The PDK used here is ASAP7 with modified .lib files: the timing, capacitance and power values were changed, while the .lef, .gds and wire RC files are unchanged. All results below are for the modified .lib, and differ from what the original PDK gives.

## src/rtl/gemm_seq_pkg.sv

```systemverilog
// Shared types for the GEMM tile sequencer: FSM states,
// queued descriptor and per-tile operation bundles.
package gemm_seq_pkg;

    localparam int SEQ_ADDR_W = 20;
    localparam int SEQ_DIM_W  = 16;
    localparam int SEQ_ID_W   = 4;

    typedef enum logic [2:0] {
        ST_IDLE,
        ST_LOAD,
        ST_ISSUE,
        ST_DRAIN,
        ST_DONE_ERR
    } seq_state_e;

    typedef struct packed {
        logic [SEQ_ADDR_W-1:0] dst;
        logic [SEQ_ADDR_W-1:0] act;
        logic [SEQ_ADDR_W-1:0] wgt;
        logic [SEQ_DIM_W-1:0]  m;
        logic [SEQ_DIM_W-1:0]  n;
        logic [SEQ_DIM_W-1:0]  k;
        logic [SEQ_ID_W-1:0]   id;
    } gemm_desc_t;

    typedef struct packed {
        logic [SEQ_ADDR_W-1:0] dst;
        logic [SEQ_ADDR_W-1:0] act;
        logic [SEQ_ADDR_W-1:0] wgt;
        logic                  first_k;
        logic                  last_k;
        logic [SEQ_ID_W-1:0]   id;
    } tile_op_t;

endpackage

```

## src/rtl/gemm_cmd_fifo.sv

```systemverilog
// Synchronous descriptor FIFO with full/empty flags.
// A push is accepted while full when a pop happens in the same cycle.
module gemm_cmd_fifo
    import gemm_seq_pkg::*;
#(
    parameter int DEPTH = 4
) (
    input  logic       clk,
    input  logic       rst,
    input  logic       push,
    input  gemm_desc_t wr_data,
    input  logic       pop,
    output gemm_desc_t rd_data,
    output logic       full,
    output logic       empty
);

    localparam int PW = $clog2(DEPTH);
    localparam int CW = PW + 1;

    gemm_desc_t      mem [DEPTH];
    logic [PW-1:0]   wr_ptr;
    logic [PW-1:0]   rd_ptr;
    logic [CW-1:0]   count;
    logic            do_push;
    logic            do_pop;

    assign do_pop  = pop && !empty;
    assign do_push = push && (!full || do_pop);
    assign full    = (count == CW'(DEPTH));
    assign empty   = (count == '0);
    assign rd_data = mem[rd_ptr];

    // storage array, no reset needed
    always_ff @(posedge clk) begin
        if (do_push)
            mem[wr_ptr] <= wr_data;
    end

    // pointers and occupancy
    always_ff @(posedge clk) begin
        if (rst) begin
            wr_ptr <= '0;
            rd_ptr <= '0;
            count  <= '0;
        end else begin
            if (do_push)
                wr_ptr <= wr_ptr + 1'b1;
            if (do_pop)
                rd_ptr <= rd_ptr + 1'b1;
            if (do_push && !do_pop)
                count <= count + 1'b1;
            else if (do_pop && !do_push)
                count <= count - 1'b1;
        end
    end

endmodule

```

## src/rtl/gemm_tile_sequencer.sv

```systemverilog
// Walks queued GEMM descriptors into ARRAY_SIZE^2 tile ops.
// GEMM_SEQ_PERF_EN adds saturating perf counters.
module gemm_tile_sequencer
    import gemm_seq_pkg::*;
#(
    parameter int ARRAY_SIZE  = 4,
    parameter int DIM_W       = 16,
    parameter int ADDR_W      = 20,
    parameter int QUEUE_DEPTH = 4,
    parameter int MAX_OUT     = 4,
    parameter int ID_W        = 4
) (
    input  logic              clk,
    input  logic              rst,
    input  logic              cmd_valid,
    output logic              cmd_ready,
    input  logic [ADDR_W-1:0] cmd_dst,
    input  logic [ADDR_W-1:0] cmd_act,
    input  logic [ADDR_W-1:0] cmd_wgt,
    input  logic [DIM_W-1:0]  cmd_m,
    input  logic [DIM_W-1:0]  cmd_n,
    input  logic [DIM_W-1:0]  cmd_k,
    input  logic [ID_W-1:0]   cmd_id,
    output logic              tile_valid,
    input  logic              tile_ready,
    output logic [ADDR_W-1:0] tile_dst,
    output logic [ADDR_W-1:0] tile_act,
    output logic [ADDR_W-1:0] tile_wgt,
    output logic              tile_first_k,
    output logic              tile_last_k,
    output logic [ID_W-1:0]   tile_id,
    input  logic              tile_done_in,
    output logic              cmd_done,
    output logic [ID_W-1:0]   cmd_done_id,
    output logic              cmd_err,
    output logic              busy,
    output logic              err_underflow
`ifdef GEMM_SEQ_PERF_EN
    ,
    output logic [31:0]       perf_tiles,
    output logic [31:0]       perf_stall,
    output logic [31:0]       perf_busy
`endif
);

    localparam int LOG_AS = $clog2(ARRAY_SIZE);
    localparam int OW     = $clog2(MAX_OUT + 1);
    localparam logic [ADDR_W-1:0] AS_A  = ADDR_W'(ARRAY_SIZE);
    localparam logic [OW-1:0]     MAX_O = OW'(MAX_OUT);

    seq_state_e        state, state_nx;
    gemm_desc_t        push_desc, head;
    tile_op_t          op;
    logic              fifo_full, fifo_empty;
    logic              push, pop, pending, fire;
    logic              k_end, n_end, m_end, load_bad;
    logic [DIM_W-1:0]  m_t, n_t, k_t;
    logic [DIM_W-1:0]  mt_last, nt_last, kt_last;
    logic [ADDR_W-1:0] act_a, act_row;
    logic [ADDR_W-1:0] wgt_a, wgt_col, wgt_base, wgt_kstride;
    logic [ADDR_W-1:0] dst_a;
    logic [ID_W-1:0]   cur_id;
    logic [OW-1:0]     outstanding;
    logic              ret_ok;

    assign push_desc.dst = cmd_dst;
    assign push_desc.act = cmd_act;
    assign push_desc.wgt = cmd_wgt;
    assign push_desc.m   = cmd_m;
    assign push_desc.n   = cmd_n;
    assign push_desc.k   = cmd_k;
    assign push_desc.id  = cmd_id;

    gemm_cmd_fifo #(
        .DEPTH   (QUEUE_DEPTH)
    ) u_fifo (
        .clk     (clk),
        .rst     (rst),
        .push    (push),
        .wr_data (push_desc),
        .pop     (pop),
        .rd_data (head),
        .full    (fifo_full),
        .empty   (fifo_empty)
    );

    assign cmd_ready  = !fifo_full && !rst;
    assign push       = cmd_valid && cmd_ready;
    assign pending    = !fifo_empty || push;
    assign pop        = (state == ST_LOAD);
    assign tile_valid = (state == ST_ISSUE) && (outstanding != MAX_O);
    assign fire       = tile_valid && tile_ready;
    assign k_end      = (k_t == kt_last);
    assign n_end      = (n_t == nt_last);
    assign m_end      = (m_t == mt_last);
    assign ret_ok     = tile_done_in && (outstanding != '0);
    assign busy       = !fifo_empty || (state != ST_IDLE)
                        || (outstanding != '0);

    assign load_bad = (head.m == '0) || (head.n == '0)
                   || (head.k == '0)
                   || (|head.m[LOG_AS-1:0])
                   || (|head.n[LOG_AS-1:0])
                   || (|head.k[LOG_AS-1:0]);

    assign op.dst     = dst_a;
    assign op.act     = act_a;
    assign op.wgt     = wgt_a;
    assign op.first_k = (state == ST_ISSUE) && (k_t == '0);
    assign op.last_k  = (state == ST_ISSUE) && k_end;
    assign op.id      = cur_id;

    assign tile_dst     = op.dst;
    assign tile_act     = op.act;
    assign tile_wgt     = op.wgt;
    assign tile_first_k = op.first_k;
    assign tile_last_k  = op.last_k;
    assign tile_id      = op.id;
    assign cmd_done_id  = cmd_done ? cur_id : '0;

    // state register
    always_ff @(posedge clk) begin
        if (rst)
            state <= ST_IDLE;
        else
            state <= state_nx;
    end

    // next state and completion pulses
    always_comb begin
        state_nx = state;
        cmd_done = 1'b0;
        cmd_err  = 1'b0;
        unique case (state)
            ST_IDLE: begin
                if (pending)
                    state_nx = ST_LOAD;
            end
            ST_LOAD: begin
                state_nx = load_bad ? ST_DONE_ERR : ST_ISSUE;
            end
            ST_ISSUE: begin
                if (fire && k_end && n_end && m_end)
                    state_nx = ST_DRAIN;
            end
            ST_DRAIN: begin
                if (outstanding == '0) begin
                    cmd_done = 1'b1;
                    state_nx = pending ? ST_LOAD : ST_IDLE;
                end
            end
            ST_DONE_ERR: begin
                cmd_done = 1'b1;
                cmd_err  = 1'b1;
                state_nx = pending ? ST_LOAD : ST_IDLE;
            end
            default: state_nx = ST_IDLE;
        endcase
    end

    // tile counters and incremental address walk
    always_ff @(posedge clk) begin
        if (rst) begin
            m_t         <= '0;
            n_t         <= '0;
            k_t         <= '0;
            mt_last     <= '0;
            nt_last     <= '0;
            kt_last     <= '0;
            act_a       <= '0;
            act_row     <= '0;
            wgt_a       <= '0;
            wgt_col     <= '0;
            wgt_base    <= '0;
            wgt_kstride <= '0;
            dst_a       <= '0;
            cur_id      <= '0;
        end else if (state == ST_LOAD) begin
            m_t         <= '0;
            n_t         <= '0;
            k_t         <= '0;
            mt_last     <= (head.m >> LOG_AS) - 1'b1;
            nt_last     <= (head.n >> LOG_AS) - 1'b1;
            kt_last     <= (head.k >> LOG_AS) - 1'b1;
            act_a       <= head.act;
            act_row     <= head.act;
            wgt_a       <= head.wgt;
            wgt_col     <= head.wgt;
            wgt_base    <= head.wgt;
            wgt_kstride <= ADDR_W'(head.n);
            dst_a       <= head.dst;
            cur_id      <= head.id;
        end else if (fire) begin
            if (!k_end) begin
                k_t   <= k_t + 1'b1;
                act_a <= act_a + AS_A;
                wgt_a <= wgt_a + wgt_kstride;
            end else begin
                k_t   <= '0;
                dst_a <= dst_a + AS_A;
                if (!n_end) begin
                    n_t     <= n_t + 1'b1;
                    act_a   <= act_row;
                    wgt_col <= wgt_col + AS_A;
                    wgt_a   <= wgt_col + AS_A;
                end else begin
                    n_t     <= '0;
                    m_t     <= m_t + 1'b1;
                    act_a   <= act_a + AS_A;
                    act_row <= act_a + AS_A;
                    wgt_col <= wgt_base;
                    wgt_a   <= wgt_base;
                end
            end
        end
    end

    // outstanding tile count and sticky underflow flag
    always_ff @(posedge clk) begin
        if (rst) begin
            outstanding   <= '0;
            err_underflow <= 1'b0;
        end else begin
            if (tile_done_in && outstanding == '0)
                err_underflow <= 1'b1;
            if (fire && !ret_ok)
                outstanding <= outstanding + 1'b1;
            else if (ret_ok && !fire)
                outstanding <= outstanding - 1'b1;
        end
    end

`ifdef GEMM_SEQ_PERF_EN
    // saturating handshake, stall and busy counters
    always_ff @(posedge clk) begin
        if (rst) begin
            perf_tiles <= '0;
            perf_stall <= '0;
            perf_busy  <= '0;
        end else begin
            if (fire && perf_tiles != '1)
                perf_tiles <= perf_tiles + 1'b1;
            if (state == ST_ISSUE && !fire && perf_stall != '1)
                perf_stall <= perf_stall + 1'b1;
            if (busy && perf_busy != '1)
                perf_busy <= perf_busy + 1'b1;
        end
    end
`else
`endif

endmodule
```

## config.mk

```make
export PLATFORM = asap7
export DESIGN_NAME = gemm_tile_sequencer
export DESIGN_NICKNAME = d
export VERILOG_FILES = /design/src/rtl/gemm_seq_pkg.sv /design/src/rtl/gemm_cmd_fifo.sv /design/src/rtl/gemm_tile_sequencer.sv
export SDC_FILE = /design/constraint.sdc
export NUM_CORES = 1
export LEC_CHECK = 0
export BUFFER_PORTS_ARGS = -buffer_cell BUFx2_ASAP7_75t_R
export CAP_MARGIN = 30
export CORE_UTILIZATION = 35
export CORNER = TC
export DETAILED_ROUTE_END_ITERATION = 6
export PLACE_DENSITY = 0.64
export SLEW_MARGIN = 20
export SYNTH_ARGS = -nofsm -noshare
export SYNTH_HDL_FRONTEND = slang
export SYNTH_SLANG_ARGS = --single-unit
export TC_NLDM_LIB_FILES = /design/modified/asap7sc7p5t_AO_RVT_TT_nldm_211120.lib /design/modified/asap7sc7p5t_INVBUF_RVT_TT_nldm_220122.lib /design/modified/asap7sc7p5t_OA_RVT_TT_nldm_211120.lib /design/modified/asap7sc7p5t_SIMPLE_RVT_TT_nldm_211120.lib /design/modified/asap7sc7p5t_SEQ_RVT_TT_nldm_220123.lib
```

## constraint.sdc

```tcl
# times in ps, capacitances in fF
create_clock -name clk -period 590 [get_ports clk]
set_input_delay 147.5 -clock clk [delete_from_list [all_inputs] [get_ports clk]]
set_output_delay 147.5 -clock clk [all_outputs]
set_load 1 [all_outputs]
```

## asap7_excerpts/config.mk

```make
# From asap7/config.mk (excerpt)
# A value set with ?= is a default, which the design's own settings replace.
export DONT_USE_CELLS          = *x1p*_ASAP7* *xp*_ASAP7*
export DONT_USE_CELLS          += SDF* ICG*
export PLACE_DENSITY ?= 0.60
export MIN_ROUTING_LAYER       ?= M2
export MIN_CLK_ROUTING_LAYER   ?= M4
export MAX_ROUTING_LAYER       ?= M7
```

## asap7_excerpts/tech.lef

```lef
# From asap7/lef/asap7_tech_1x_201209.lef (excerpt)
LAYER M2
  TYPE ROUTING ;
  DIRECTION HORIZONTAL ;
  WIDTH 0.018 ;
  PITCH 0.045 0.036 ;
END M2
LAYER M3
  TYPE ROUTING ;
  DIRECTION VERTICAL ;
  PITCH 0.036 ;
  WIDTH 0.018 ;
END M3
LAYER M4
  TYPE ROUTING ;
  DIRECTION HORIZONTAL ;
  PITCH 0.048 ;
  WIDTH 0.024 ;
END M4
LAYER M5
  TYPE ROUTING ;
  DIRECTION VERTICAL ;
  PITCH 0.048 ;
  WIDTH 0.024 ;
END M5
LAYER M6
  TYPE ROUTING ;
  DIRECTION HORIZONTAL ;
  PITCH 0.064 ;
  WIDTH 0.032 ;
END M6
LAYER M7
  TYPE ROUTING ;
  DIRECTION VERTICAL ;
  PITCH 0.064 ;
  WIDTH 0.032 ;
  TYPE ROUTING ;
  DIRECTION VERTICAL ;
END M7
# From asap7/lef/asap7sc7p5t_28_R_1x_220121a.lef (excerpt)
SITE asap7sc7p5t
  CLASS CORE ;
  SIZE 0.054 BY 0.270 ;
END asap7sc7p5t
```

## asap7_excerpts/setRC.tcl

```tcl
# From asap7/setRC.tcl (excerpt)
# Resistance in kohm and capacitance in fF, per um of wire. Final timing uses extracted values instead.
set_layer_rc -layer M2 -resistance 4.62311E-02 -capacitance 1.84542E-01
set_layer_rc -layer M3 -resistance 3.63251E-02 -capacitance 1.53955E-01
set_layer_rc -layer M4 -resistance 2.03083E-02 -capacitance 1.89434E-01
set_layer_rc -layer M5 -resistance 1.93005E-02 -capacitance 1.71593E-01
set_layer_rc -layer M6 -resistance 1.18619E-02 -capacitance 1.76146E-01
set_layer_rc -layer M7 -resistance 1.25311E-02 -capacitance 1.47030E-01
set_wire_rc -signal -resistance 3.23151E-02 -capacitance 1.73323E-01
set_wire_rc -clock -resistance 5.13971E-02 -capacitance 1.44549E-01
```

## asap7_excerpts/modified/cells.lib

```liberty
/* modified .lib (not the original values) */
/* An excerpt, not the whole library; the values are the modified ones that the flow read. It holds,
   for a selection of cell families, the type with the most instances after synthesis. Some cells of
   the worst setup path after synthesis are included. Delay tables are given for some arcs of that
   path, cut to the rows and columns near its slews and loads. Of an arc's conditions, only those
   that set its delay on the path are kept. The other tables are samples, cut to their first index
   points. All files have the units and conditions of the first. Other cells, attributes and tables
   are omitted. */
/* /design/modified/asap7sc7p5t_AO_RVT_TT_nldm_211120.lib (modified) */
library (asap7sc7p5t_AO_RVT_TT_nldm_211120) {
  delay_model : table_lookup;
  capacitive_load_unit (1,ff);
  leakage_power_unit : "1pW";
  time_unit : "1ps";
  voltage_unit : "1V";
  nom_voltage : 0.7;
  lu_table_template (delay_template_7x7_x1) {
    variable_1 : input_net_transition;
    variable_2 : total_output_net_capacitance;
  }
  power_lut_template (power_template_7x7_x1) {
    variable_1 : input_transition_time;
    variable_2 : total_output_net_capacitance;
  }
  cell (AO21x1_ASAP7_75t_R) {
    area : 0.08748;
    leakage_power () {
      value : 194.133;
    }
    pin (Y) {
      direction : output;
      function : "(A1 * A2) + (B)";
      timing () {
        related_pin : "A1";
        timing_sense : positive_unate;
        timing_type : combinational;
        cell_rise (delay_template_7x7_x1) {
          index_1 ("5, 10");
          index_2 ("0.72, 1.44");
          values ( \
            "24.0648, 28.788", \
            "25.6638, 30.3848" \
          );
        }
      }
      internal_power () {
        related_pin : "B";
        when : "(!A1 * !A2)";
        rise_power (power_template_7x7_x1) {
          index_1 ("5, 10");
          index_2 ("0.72, 1.44");
          values ( \
            "0.0646861, 0.0672806", \
            "0.0620237, 0.0644717" \
          );
        }
      }
    }
    pin (A1) {
      direction : input;
      capacitance : 0.633868;
      rise_capacitance : 0.633868;
      fall_capacitance : 0.624126;
    }
    pin (A2) {
      direction : input;
      capacitance : 0.649823;
      rise_capacitance : 0.649823;
      fall_capacitance : 0.649355;
    }
    pin (B) {
      direction : input;
      capacitance : 0.65064;
      rise_capacitance : 0.643541;
      fall_capacitance : 0.65064;
    }
  }
}
/* /design/modified/asap7sc7p5t_INVBUF_RVT_TT_nldm_220122.lib (modified) */
library (asap7sc7p5t_INVBUF_RVT_TT_nldm_211120) {
  lu_table_template (delay_template_7x7_x1) {
    variable_1 : input_net_transition;
    variable_2 : total_output_net_capacitance;
  }
  cell (BUFx2_ASAP7_75t_R) {
    area : 0.0729;
    leakage_power () {
      value : 343.794;
    }
    pin (Y) {
      direction : output;
      function : "A";
      timing () {
        related_pin : "A";
        timing_sense : positive_unate;
        timing_type : combinational;
        cell_fall (delay_template_7x7_x1) {
          index_1 ("10, 20, 40");
          index_2 ("2.88, 5.76");
          values ( \
            "24.3859, 29.9125", \
            "28.1601, 33.6163", \
            "35.0927, 40.641" \
          );
        }
      }
    }
    pin (A) {
      direction : input;
      capacitance : 0.577021;
      rise_capacitance : 0.577021;
      fall_capacitance : 0.576968;
    }
  }
  cell (INVx1_ASAP7_75t_R) {
    area : 0.04374;
    leakage_power () {
      value : 79.2961;
    }
    pin (Y) {
      direction : output;
      function : "!A";
    }
    pin (A) {
      direction : input;
      capacitance : 0.626127;
      rise_capacitance : 0.626127;
      fall_capacitance : 0.625843;
    }
  }
  cell (INVx3_ASAP7_75t_R) {
    area : 0.0729;
    pin (Y) {
      direction : output;
      function : "!A";
      timing () {
        related_pin : "A";
        timing_sense : negative_unate;
        timing_type : combinational;
        cell_fall (delay_template_7x7_x1) {
          index_1 ("20, 40, 80");
          index_2 ("1.44, 2.88");
          values ( \
            "10.9019, 14.2841", \
            "14.1721, 18.8787", \
            "18.3008, 24.8622" \
          );
        }
      }
    }
    pin (A) {
      direction : input;
      capacitance : 1.78453;
      rise_capacitance : 1.7834;
      fall_capacitance : 1.78453;
    }
  }
}
/* /design/modified/asap7sc7p5t_OA_RVT_TT_nldm_211120.lib (modified) */
library (asap7sc7p5t_OA_RVT_TT_nldm_211120) {
  lu_table_template (delay_template_7x7_x1) {
    variable_1 : input_net_transition;
    variable_2 : total_output_net_capacitance;
  }
  cell (OA211x2_ASAP7_75t_R) {
    area : 0.11664;
    leakage_power () {
      value : 305.801;
    }
    pin (Y) {
      direction : output;
      function : "(A1 * B * C) + (A2 * B * C)";
      timing () {
        related_pin : "B";
        timing_sense : positive_unate;
        timing_type : combinational;
        when : "(A1 * !A2 * C)";
        cell_rise (delay_template_7x7_x1) {
          index_1 ("5, 10, 20");
          index_2 ("1.44, 2.88");
          values ( \
            "29.8388, 34.4412", \
            "31.2572, 35.8548", \
            "33.9121, 38.5075" \
          );
        }
      }
    }
    pin (A1) {
      direction : input;
      capacitance : 0.614996;
      rise_capacitance : 0.608735;
      fall_capacitance : 0.614996;
    }
    pin (A2) {
      direction : input;
      capacitance : 0.651304;
      rise_capacitance : 0.65098;
      fall_capacitance : 0.651304;
    }
    pin (B) {
      direction : input;
      capacitance : 0.496203;
      rise_capacitance : 0.496203;
      fall_capacitance : 0.488312;
    }
    pin (C) {
      direction : input;
      capacitance : 0.509612;
      rise_capacitance : 0.509612;
      fall_capacitance : 0.498779;
    }
  }
}
/* /design/modified/asap7sc7p5t_SIMPLE_RVT_TT_nldm_211120.lib (modified) */
library (asap7sc7p5t_SIMPLE_RVT_TT_nldm_211120) {
  lu_table_template (delay_template_7x7_x1) {
    variable_1 : input_net_transition;
    variable_2 : total_output_net_capacitance;
  }
  power_lut_template (power_template_7x7_x1) {
    variable_1 : input_transition_time;
    variable_2 : total_output_net_capacitance;
  }
  cell (AND2x2_ASAP7_75t_R) {
    area : 0.08748;
    leakage_power () {
      value : 241.155;
    }
    pin (Y) {
      direction : output;
      function : "(A * B)";
      timing () {
        related_pin : "A";
        timing_sense : positive_unate;
        timing_type : combinational;
        cell_rise (delay_template_7x7_x1) {
          index_1 ("5, 10, 20");
          index_2 ("1.44, 2.88, 5.76");
          values ( \
            "19.2292, 22.775, 28.9356", \
            "20.4278, 23.963, 30.1472", \
            "22.7123, 26.2414, 32.4099" \
          );
        }
      }
    }
    pin (A) {
      direction : input;
      capacitance : 0.608991;
      rise_capacitance : 0.608991;
      fall_capacitance : 0.59233;
    }
    pin (B) {
      direction : input;
      capacitance : 0.663166;
      rise_capacitance : 0.662791;
      fall_capacitance : 0.663166;
    }
  }
  cell (MAJx2_ASAP7_75t_R) {
    area : 0.13122;
    leakage_power () {
      value : 436.543;
    }
    pin (Y) {
      direction : output;
      function : "(A * B) + (A * C) + (B * C)";
      timing () {
        related_pin : "A";
        timing_sense : positive_unate;
        timing_type : combinational;
        cell_rise (delay_template_7x7_x1) {
          index_1 ("5, 10");
          index_2 ("1.44, 2.88");
          values ( \
            "35.3265, 41.5951", \
            "37.7313, 43.9874" \
          );
        }
      }
    }
    pin (A) {
      direction : input;
      capacitance : 0.687261;
      rise_capacitance : 0.686842;
      fall_capacitance : 0.687261;
    }
    pin (B) {
      direction : input;
      capacitance : 1.29687;
      rise_capacitance : 1.28659;
      fall_capacitance : 1.29687;
    }
    pin (C) {
      direction : input;
      capacitance : 1.10286;
      rise_capacitance : 1.10286;
      fall_capacitance : 1.1019;
    }
  }
  cell (NAND2x1_ASAP7_75t_R) {
    area : 0.08748;
    leakage_power () {
      value : 135.029;
    }
    pin (Y) {
      direction : output;
      function : "(!A) + (!B)";
      timing () {
        related_pin : "B";
        timing_sense : negative_unate;
        timing_type : combinational;
        cell_rise (delay_template_7x7_x1) {
          index_1 ("40, 80");
          index_2 ("0.72, 1.44");
          values ( \
            "19.3757, 24.5384", \
            "26.3264, 33.4592" \
          );
        }
      }
    }
    pin (A) {
      direction : input;
      capacitance : 1.00008;
      rise_capacitance : 1.00008;
      fall_capacitance : 0.963511;
    }
    pin (B) {
      direction : input;
      capacitance : 1.00023;
      rise_capacitance : 0.998731;
      fall_capacitance : 1.00023;
    }
  }
  cell (NOR2x1_ASAP7_75t_R) {
    area : 0.08748;
    leakage_power () {
      value : 182.179;
    }
    pin (Y) {
      direction : output;
      function : "(!A * !B)";
      timing () {
        related_pin : "A";
        timing_sense : negative_unate;
        timing_type : combinational;
        cell_rise (delay_template_7x7_x1) {
          index_1 ("5, 10, 20");
          index_2 ("0.72, 1.44, 2.88");
          values ( \
            "11.4902, 14.9637, 21.8065", \
            "13.3517, 16.8526, 23.731", \
            "16.3073, 20.2029, 27.1182" \
          );
        }
      }
      internal_power () {
        related_pin : "B";
        rise_power (power_template_7x7_x1) {
          index_1 ("5, 10");
          index_2 ("0.72, 1.44");
          values ( \
            "0.262293, 0.267434", \
            "0.253977, 0.261887" \
          );
        }
      }
    }
    pin (A) {
      direction : input;
      capacitance : 1.28174;
      rise_capacitance : 1.23359;
      fall_capacitance : 1.28174;
    }
    pin (B) {
      direction : input;
      capacitance : 1.30199;
      rise_capacitance : 1.30199;
      fall_capacitance : 1.29883;
    }
  }
  cell (OR3x1_ASAP7_75t_R) {
    area : 0.08748;
    leakage_power () {
      value : 191.646;
    }
    pin (Y) {
      direction : output;
      function : "(A) + (B) + (C)";
    }
    pin (A) {
      direction : input;
      capacitance : 0.721641;
      rise_capacitance : 0.721641;
      fall_capacitance : 0.719083;
    }
    pin (B) {
      direction : input;
      capacitance : 0.674736;
      rise_capacitance : 0.660926;
      fall_capacitance : 0.674736;
    }
    pin (C) {
      direction : input;
      capacitance : 0.675085;
      rise_capacitance : 0.659987;
      fall_capacitance : 0.675085;
    }
  }
  cell (OR4x1_ASAP7_75t_R) {
    area : 0.10206;
    pin (Y) {
      direction : output;
      function : "(A) + (B) + (C) + (D)";
      timing () {
        related_pin : "A";
        timing_sense : positive_unate;
        timing_type : combinational;
        cell_fall (delay_template_7x7_x1) {
          index_1 ("10, 20");
          index_2 ("1.44, 2.88, 5.76");
          values ( \
            "52.3582, 61.8113, 77.5898", \
            "55.7032, 65.1189, 80.9147" \
          );
        }
      }
    }
    pin (A) {
      direction : input;
      capacitance : 0.727333;
      rise_capacitance : 0.727333;
      fall_capacitance : 0.722848;
    }
    pin (B) {
      direction : input;
      capacitance : 0.673263;
      rise_capacitance : 0.66011;
      fall_capacitance : 0.673263;
    }
    pin (C) {
      direction : input;
      capacitance : 0.668288;
      rise_capacitance : 0.655175;
      fall_capacitance : 0.668288;
    }
    pin (D) {
      direction : input;
      capacitance : 0.692023;
      rise_capacitance : 0.676846;
      fall_capacitance : 0.692023;
    }
  }
  cell (XNOR2x2_ASAP7_75t_R) {
    area : 0.16038;
    leakage_power () {
      value : 290.941;
    }
    pin (Y) {
      direction : output;
      function : "(A * B) + (!A * !B)";
      timing () {
        related_pin : "A";
        timing_sense : positive_unate;
        timing_type : combinational;
        when : "B";
        cell_rise (delay_template_7x7_x1) {
          index_1 ("5, 10");
          index_2 ("1.44, 2.88");
          values ( \
            "27.0364, 31.5991", \
            "28.4619, 33.024" \
          );
        }
      }
    }
    pin (A) {
      direction : input;
      capacitance : 1.01156;
      rise_capacitance : 1.00713;
      fall_capacitance : 1.01156;
    }
    pin (B) {
      direction : input;
      capacitance : 0.977962;
      rise_capacitance : 0.977962;
      fall_capacitance : 0.869201;
    }
  }
}
/* /design/modified/asap7sc7p5t_SEQ_RVT_TT_nldm_220123.lib (modified) */
library (asap7sc7p5t_SEQ_RVT_TT_nldm_220123) {
  lu_table_template (delay_template_7x7) {
    variable_1 : input_net_transition;
    variable_2 : total_output_net_capacitance;
  }
  power_lut_template (passive_power_template_7x1) {
    variable_1 : input_transition_time;
  }
  cell (DFFHQNx1_ASAP7_75t_R) {
    area : 0.2916;
    leakage_power () {
      value : 340.011;
    }
    pin (QN) {
      direction : output;
      function : "IQN";
      timing () {
        related_pin : "CLK";
        timing_sense : non_unate;
        timing_type : rising_edge;
        cell_rise (delay_template_7x7) {
          index_1 ("5, 10");
          index_2 ("2.88, 5.76");
          values ( \
            "74.0217, 90.5231", \
            "76.1705, 92.6697" \
          );
        }
      }
    }
    pin (CLK) {
      direction : input;
      capacitance : 0.59342;
      rise_capacitance : 0.593084;
      fall_capacitance : 0.59342;
      internal_power () {
        when : "(!D * !QN)";
        fall_power (passive_power_template_7x1) {
          index_1 ("5, 10, 20");
          values ( \
            "0.424639, 0.4221, 0.417734" \
          );
        }
      }
    }
    pin (D) {
      direction : input;
      capacitance : 0.698528;
      rise_capacitance : 0.698528;
      fall_capacitance : 0.694632;
    }
    ff (IQN,IQNN) {
      clocked_on : "CLK";
      next_state : "!D";
    }
  }
}
```

(results with the modified .lib)
The excerpt's cells in the synthesized netlist
Cells by type: DFFHQNx1 (count 697, total area 203.245 µm²); AO21x1 (count 584, total area 51.088 µm²); NOR2x1 (count 533, total area 46.627 µm²); INVx1 (count 298, total area 13.035 µm²); NAND2x1 (count 274, total area 23.970 µm²); BUFx2 (count 270, total area 19.683 µm²); OA211x2 (count 260, total area 30.326 µm²); OR3x1 (count 118, total area 10.323 µm²); AND2x2 (count 94, total area 8.223 µm²); XNOR2x2 (count 85, total area 13.632 µm²); OR4x1 (count 44, total area 4.491 µm²); MAJx2 (count 12, total area 1.575 µm²); INVx3 (count 1, total area 0.073 µm²); other types (28) (count 636, total area 74.460 µm²); all cells (count 3906, total area 500.750 µm²).

Cell delays on the worst setup path before layout
Ideal clock, no wire load.

Path kind: register to register. Clock arrival at the launching flip-flop: 0.0 ps.

Arc by arc: DFFHQNx1 (timing arc CLK->QN, edges rise->rise, input slew 0.0 ps, fanout 6, load capacitance 4.40 fF, cell delay 80.6 ps); INVx3 (timing arc A->Y, edges rise->fall, input slew 61.5 ps, fanout 5, load capacitance 2.57 fF, cell delay 20.9 ps); BUFx2 (timing arc A->Y, edges fall->fall, input slew 23.8 ps, fanout 10, load capacitance 5.14 fF, cell delay 33.8 ps); OA211x2 (timing arc C->Y, edges fall->fall, input slew 23.0 ps, fanout 2, load capacitance 2.11 fF, cell delay 50.1 ps); OR4x1 (timing arc A->Y, edges fall->fall, input slew 19.8 ps, fanout 5, load capacitance 4.04 fF, cell delay 71.4 ps); OR5x1 (timing arc E->Y, edges fall->fall, input slew 51.7 ps, fanout 4, load capacitance 3.36 fF, cell delay 95.7 ps); OR5x1 (timing arc E->Y, edges fall->fall, input slew 49.8 ps, fanout 5, load capacitance 4.16 fF, cell delay 100.0 ps); OR5x1 (timing arc B->Y, edges fall->fall, input slew 57.1 ps, fanout 3, load capacitance 2.95 fF, cell delay 90.6 ps); NAND2x1 (timing arc B->Y, edges fall->rise, input slew 46.5 ps, fanout 1, load capacitance 0.50 fF, cell delay 18.8 ps); OA211x2 (timing arc B->Y, edges rise->rise, input slew 20.0 ps, fanout 1, load capacitance 0.70 fF, cell delay 31.5 ps).

Arrival time: 593.5 ps. Required time: 564.6 ps. Path slack: -28.8 ps.

(results with the modified .lib)
==> summary.md <==
| Metric | Value |
|---|---|
| Num ports | 193 |
| Synth top area cells | DFFHQNx1, AO21x1, NOR2x1, OA211x2, NAND2x1 |
| Post-Syn Nets | 4025 |
| Layout area overhead | 7.79% |
| Maximum vdd drop | 0.00306 V |
| Status | complete, no violations |
| Reg area | 203 µm² |
| Hold path startpoint | cmd_k[2] |
| Total wire length | 11.6 mm |
| Power per cell area | 9010 nW/µm² |
| Worst Path Required | 686 ps |
| Tightest Hold Check Type | in -> reg |
| Mapped Area | 501 µm² |
| Area leader, netlist | DFFHQNx1 |
| Final setup vio count | 0 |
| Crit Path Class | reg -> reg |
| Normalized max-slew margin | 0.242 |
| Largest net degree at the start of global routing | 137 |
| Ant. Diodes | 0 |
| Worst skew pair latency | 110 ps |
| Drt first pass iters | 4 |
| Fin crit period | 586 ps |
| Final net count | 4147 |
| Max clock buf depth | 3 |
| Crit-path cells | BUFx10 > OA211x2 > OR4x1 > OR5x1 > OR3x2 > OR4x1 > OA211x2 > AO221x1 |
| Multi-input logic area | 264 µm² |
| Initial core utilization | 0.353 |
| Die width | 39.8 µm |
| First-pass GRT wire length | 17.0 mm |
| Mean routed wirelength per cell | 2.62 µm |
| Hold Path End | u_fifo.mem[3][6] |
| Dpl cells | 4321 |
| GPL Wtd Cong | 0.561 |
| Number of cells on the worst reg-to-reg path | 8 |
| WP data arrival | 682 ps |
| H-tree depth | 2 |
| Post-DP HPWL | 8.22 mm |
| Routed wire length on M3 | 5.05 mm |
| Critical R2R Capture | kt_last[12] |
| Placement Rows | 139 |
| Synth Flop Type | DFFHQNx1 |
| Largest stage delay, worst path | 93 ps |
| Fin. max-slew vios | 0 |
| Initial DRC count | 754 |
| Worst Setup Start Kind | flop |
| Reg2reg setup slack | 4 ps |
| Fmax | 1710 MHz |
| Fraction of layout cells with a size suffix above 1 | 0.293 |
| Final worst-path cycle share | 0.993 |
| WL M4 | 997 µm |
| Critical Path Sink Type | flop |
| Share of the synthesized area in the top cell type | 0.406 |
| Pleak | 865 nW |
| Crit-path slowest cell | DFFHQNx3 |
| Part of the Yosys area used for sequential elements | 0.406 |
| CTS tree | built |
| Hold_buf cts | 0 |
| Die height | 39.8 µm |
| RSZ-0062 raised after global routing | true |
| Drt drc | 0 |
| Worst-Margin Slew | 243 ps |
| Routed M2 length | 5.18 mm |
| Global Route Usage Sum | 0.0851 |
| Max Cap Violations | 0 |
| Synthesized instance count | 3906 |
| Total of fill cells in the finished design | 6742 |
| Vias per cell | 7.64 |
| Unique masters post-synth | 41 |
| CTS root buffer | BUFx8 |
| CP Max Fanout | 49 |
| Worst Skew | 12.6 ps |
| Worst hold slack | 65.3 ps |
| Clock sinks | 697 |
| CTS buffer count | 41 |
| Gr ovfl total | 0 |
| Synth Register Bits | 697 |
| Core ar. | 1420 µm² |
| Syn. warnings | 1 |
| Hold Vio Cnt, Final | 0 |
| Vias in the first global route | 29600 |
| Die ar. | 1590 µm² |
| Synth async-reset ratio | 0 |
| IO Port Bufs | 192 |
| Total number of vias | 33700 |
| Non-filler cells, final | 4409 |
| Avg Inst Size Synth | 0.128 µm² |
| Antenna Nets Post-Route | 0 |
| Hold Path Depth | 2 |
| Clk slew on worst S/H paths | 26 ps |
## per-layer routing
metal | part of all wire | GRT usage
M2 | 0.45 | 0.222
M5 | 0.028 | 0.0171
M4 | 0.086 | 0.0232
M6 | 0 | 0
M3 | 0.44 | 0.156
M7 | 0 | 0
## worst max-delay path by stage
stage                        to  slack (ps)  cells after the start
global route        tile_last_k         -12                      7
floorplan           mt_last[14]          -7                      9
detailed placement  mt_last[13]         -16                      9
finish              kt_last[12]           4                      8
global placement    mt_last[13]         -15                      9
CTS                 tile_last_k          -6                      7
## layout by cell type (no fill, tap or decap), types with 11 or more instances in the layout
master	netlist	layout
AND2x2	94	94
AND3x1	83	83
AND4x1	13	13
AO21x1	584	581
AO221x1	11	11
AOI211x1	26	26
AOI21x1	21	21
AOI221x1	11	11
BUFx16f	0	38
BUFx2	270	190
BUFx3	10	125
BUFx6f	1	32
DFFHQNx1	697	695
INVx1	298	296
MAJx2	12	12
NAND2x1	274	274
NOR2x1	533	531
OA211x2	260	260
OA21x2	122	122
OAI21x1	108	108
OR2x2	90	90
OR3x1	118	117
OR4x1	44	44
OR5x1	24	24
XNOR2x2	85	85
XOR2x2	63	63
## stage by stage
stage / setup WS (ps) / cell area [µm²] / utilization / setup TNS, ps / total power [mW]
after floorplan: -6.54 / 501 / - / -23.8 / 3.52
final: 4.38 / 540 / 0.381 / 0 / 4.86
after CTS: -6.46 / 538 / 0.380 / -6.46 / 4.87
after global placement: -14.9 / 521 / 0.368 / -50.0 / 3.86
after detailed placement: -15.9 / 521 / 0.368 / -64.2 / 3.87
after global routing: -11.7 / 540 / 0.381 / -11.7 / 5.04
## cell families (layout without fill, tap and decap cells)
logic type,after synthesis,after routing,synth area share
AND/OR/NAND/NOR,1289,1289,0.230
AO/OA/AOI/OAI,1178,1178,0.245
flip-flops,697,697,0.406
buffers and inverters,580,735,0.0675
XOR/XNOR,148,148,0.0474
adder cells (fa/ha/maj),14,14,0.00396
## power breakdown
part | internal, mW | total [mW] | switching (mW)
registers | 1.50 | 1.85 | 0.354
clock network | 0.414 | 1.01 | 0.599
logic | 0.916 | 2.00 | 1.08
## worst max-delay path, delay by kind of cell, from the launching register on
kind                   cells  cell delay [ps]
flip-flops                 1               93
AO/OA/AOI/OAI              3              150
AND/OR/NAND/NOR            4              269
buffers and inverters      1               43
## sequential cells by signal, summed over array words and instances (netlist names), named ones only
signal and count:
act_row 20, tile_id 4, err_underflow 1, u_fifo.count 3, tile_dst 20, nt_last 15
u_fifo.wr_ptr 2, kt_last 15, k_t 16, tile_act 20, n_t 16, state 3
wgt_kstride 16, outstanding 3, wgt_col 20, wgt_base 20, m_t 16, u_fifo.rd_ptr 2
mt_last 15, u_fifo.mem 448, tile_wgt 20
## synth_stat cells, drive strengths merged (13+ instances only)
cell / instances
AND4: 13
AO21: 584
AND2: 94
AOI211: 26
DFFHQN: 697
OR4: 44
OR5: 24
OR2: 90
XOR2: 63
NOR2: 533
INV: 299
OR3: 119
XNOR2: 85
BUF: 281
AOI21: 21
OAI21: 108
OA211: 260
OA21: 122
NAND2: 274
AND3: 83
## cell type report
class,instances,share of cell area
Clock inverter,25,0.00478
Sequential cell,697,0.377
Multi-Input combinational cell,2629,0.489
Tap cell,348,0.0188
Clock buffer,51,0.0257
Timing Repair Buffer,360,0.0606
Inverter,299,0.0245
## repair_timing
action / in CTS / in global routing
setup buffers: 6 / 4
setup endpoints to repair: 10 / 26
pin swaps: 1 / 2
resized for setup: 2 / 8
Note: power is estimated with default switching activity, not from simulation.
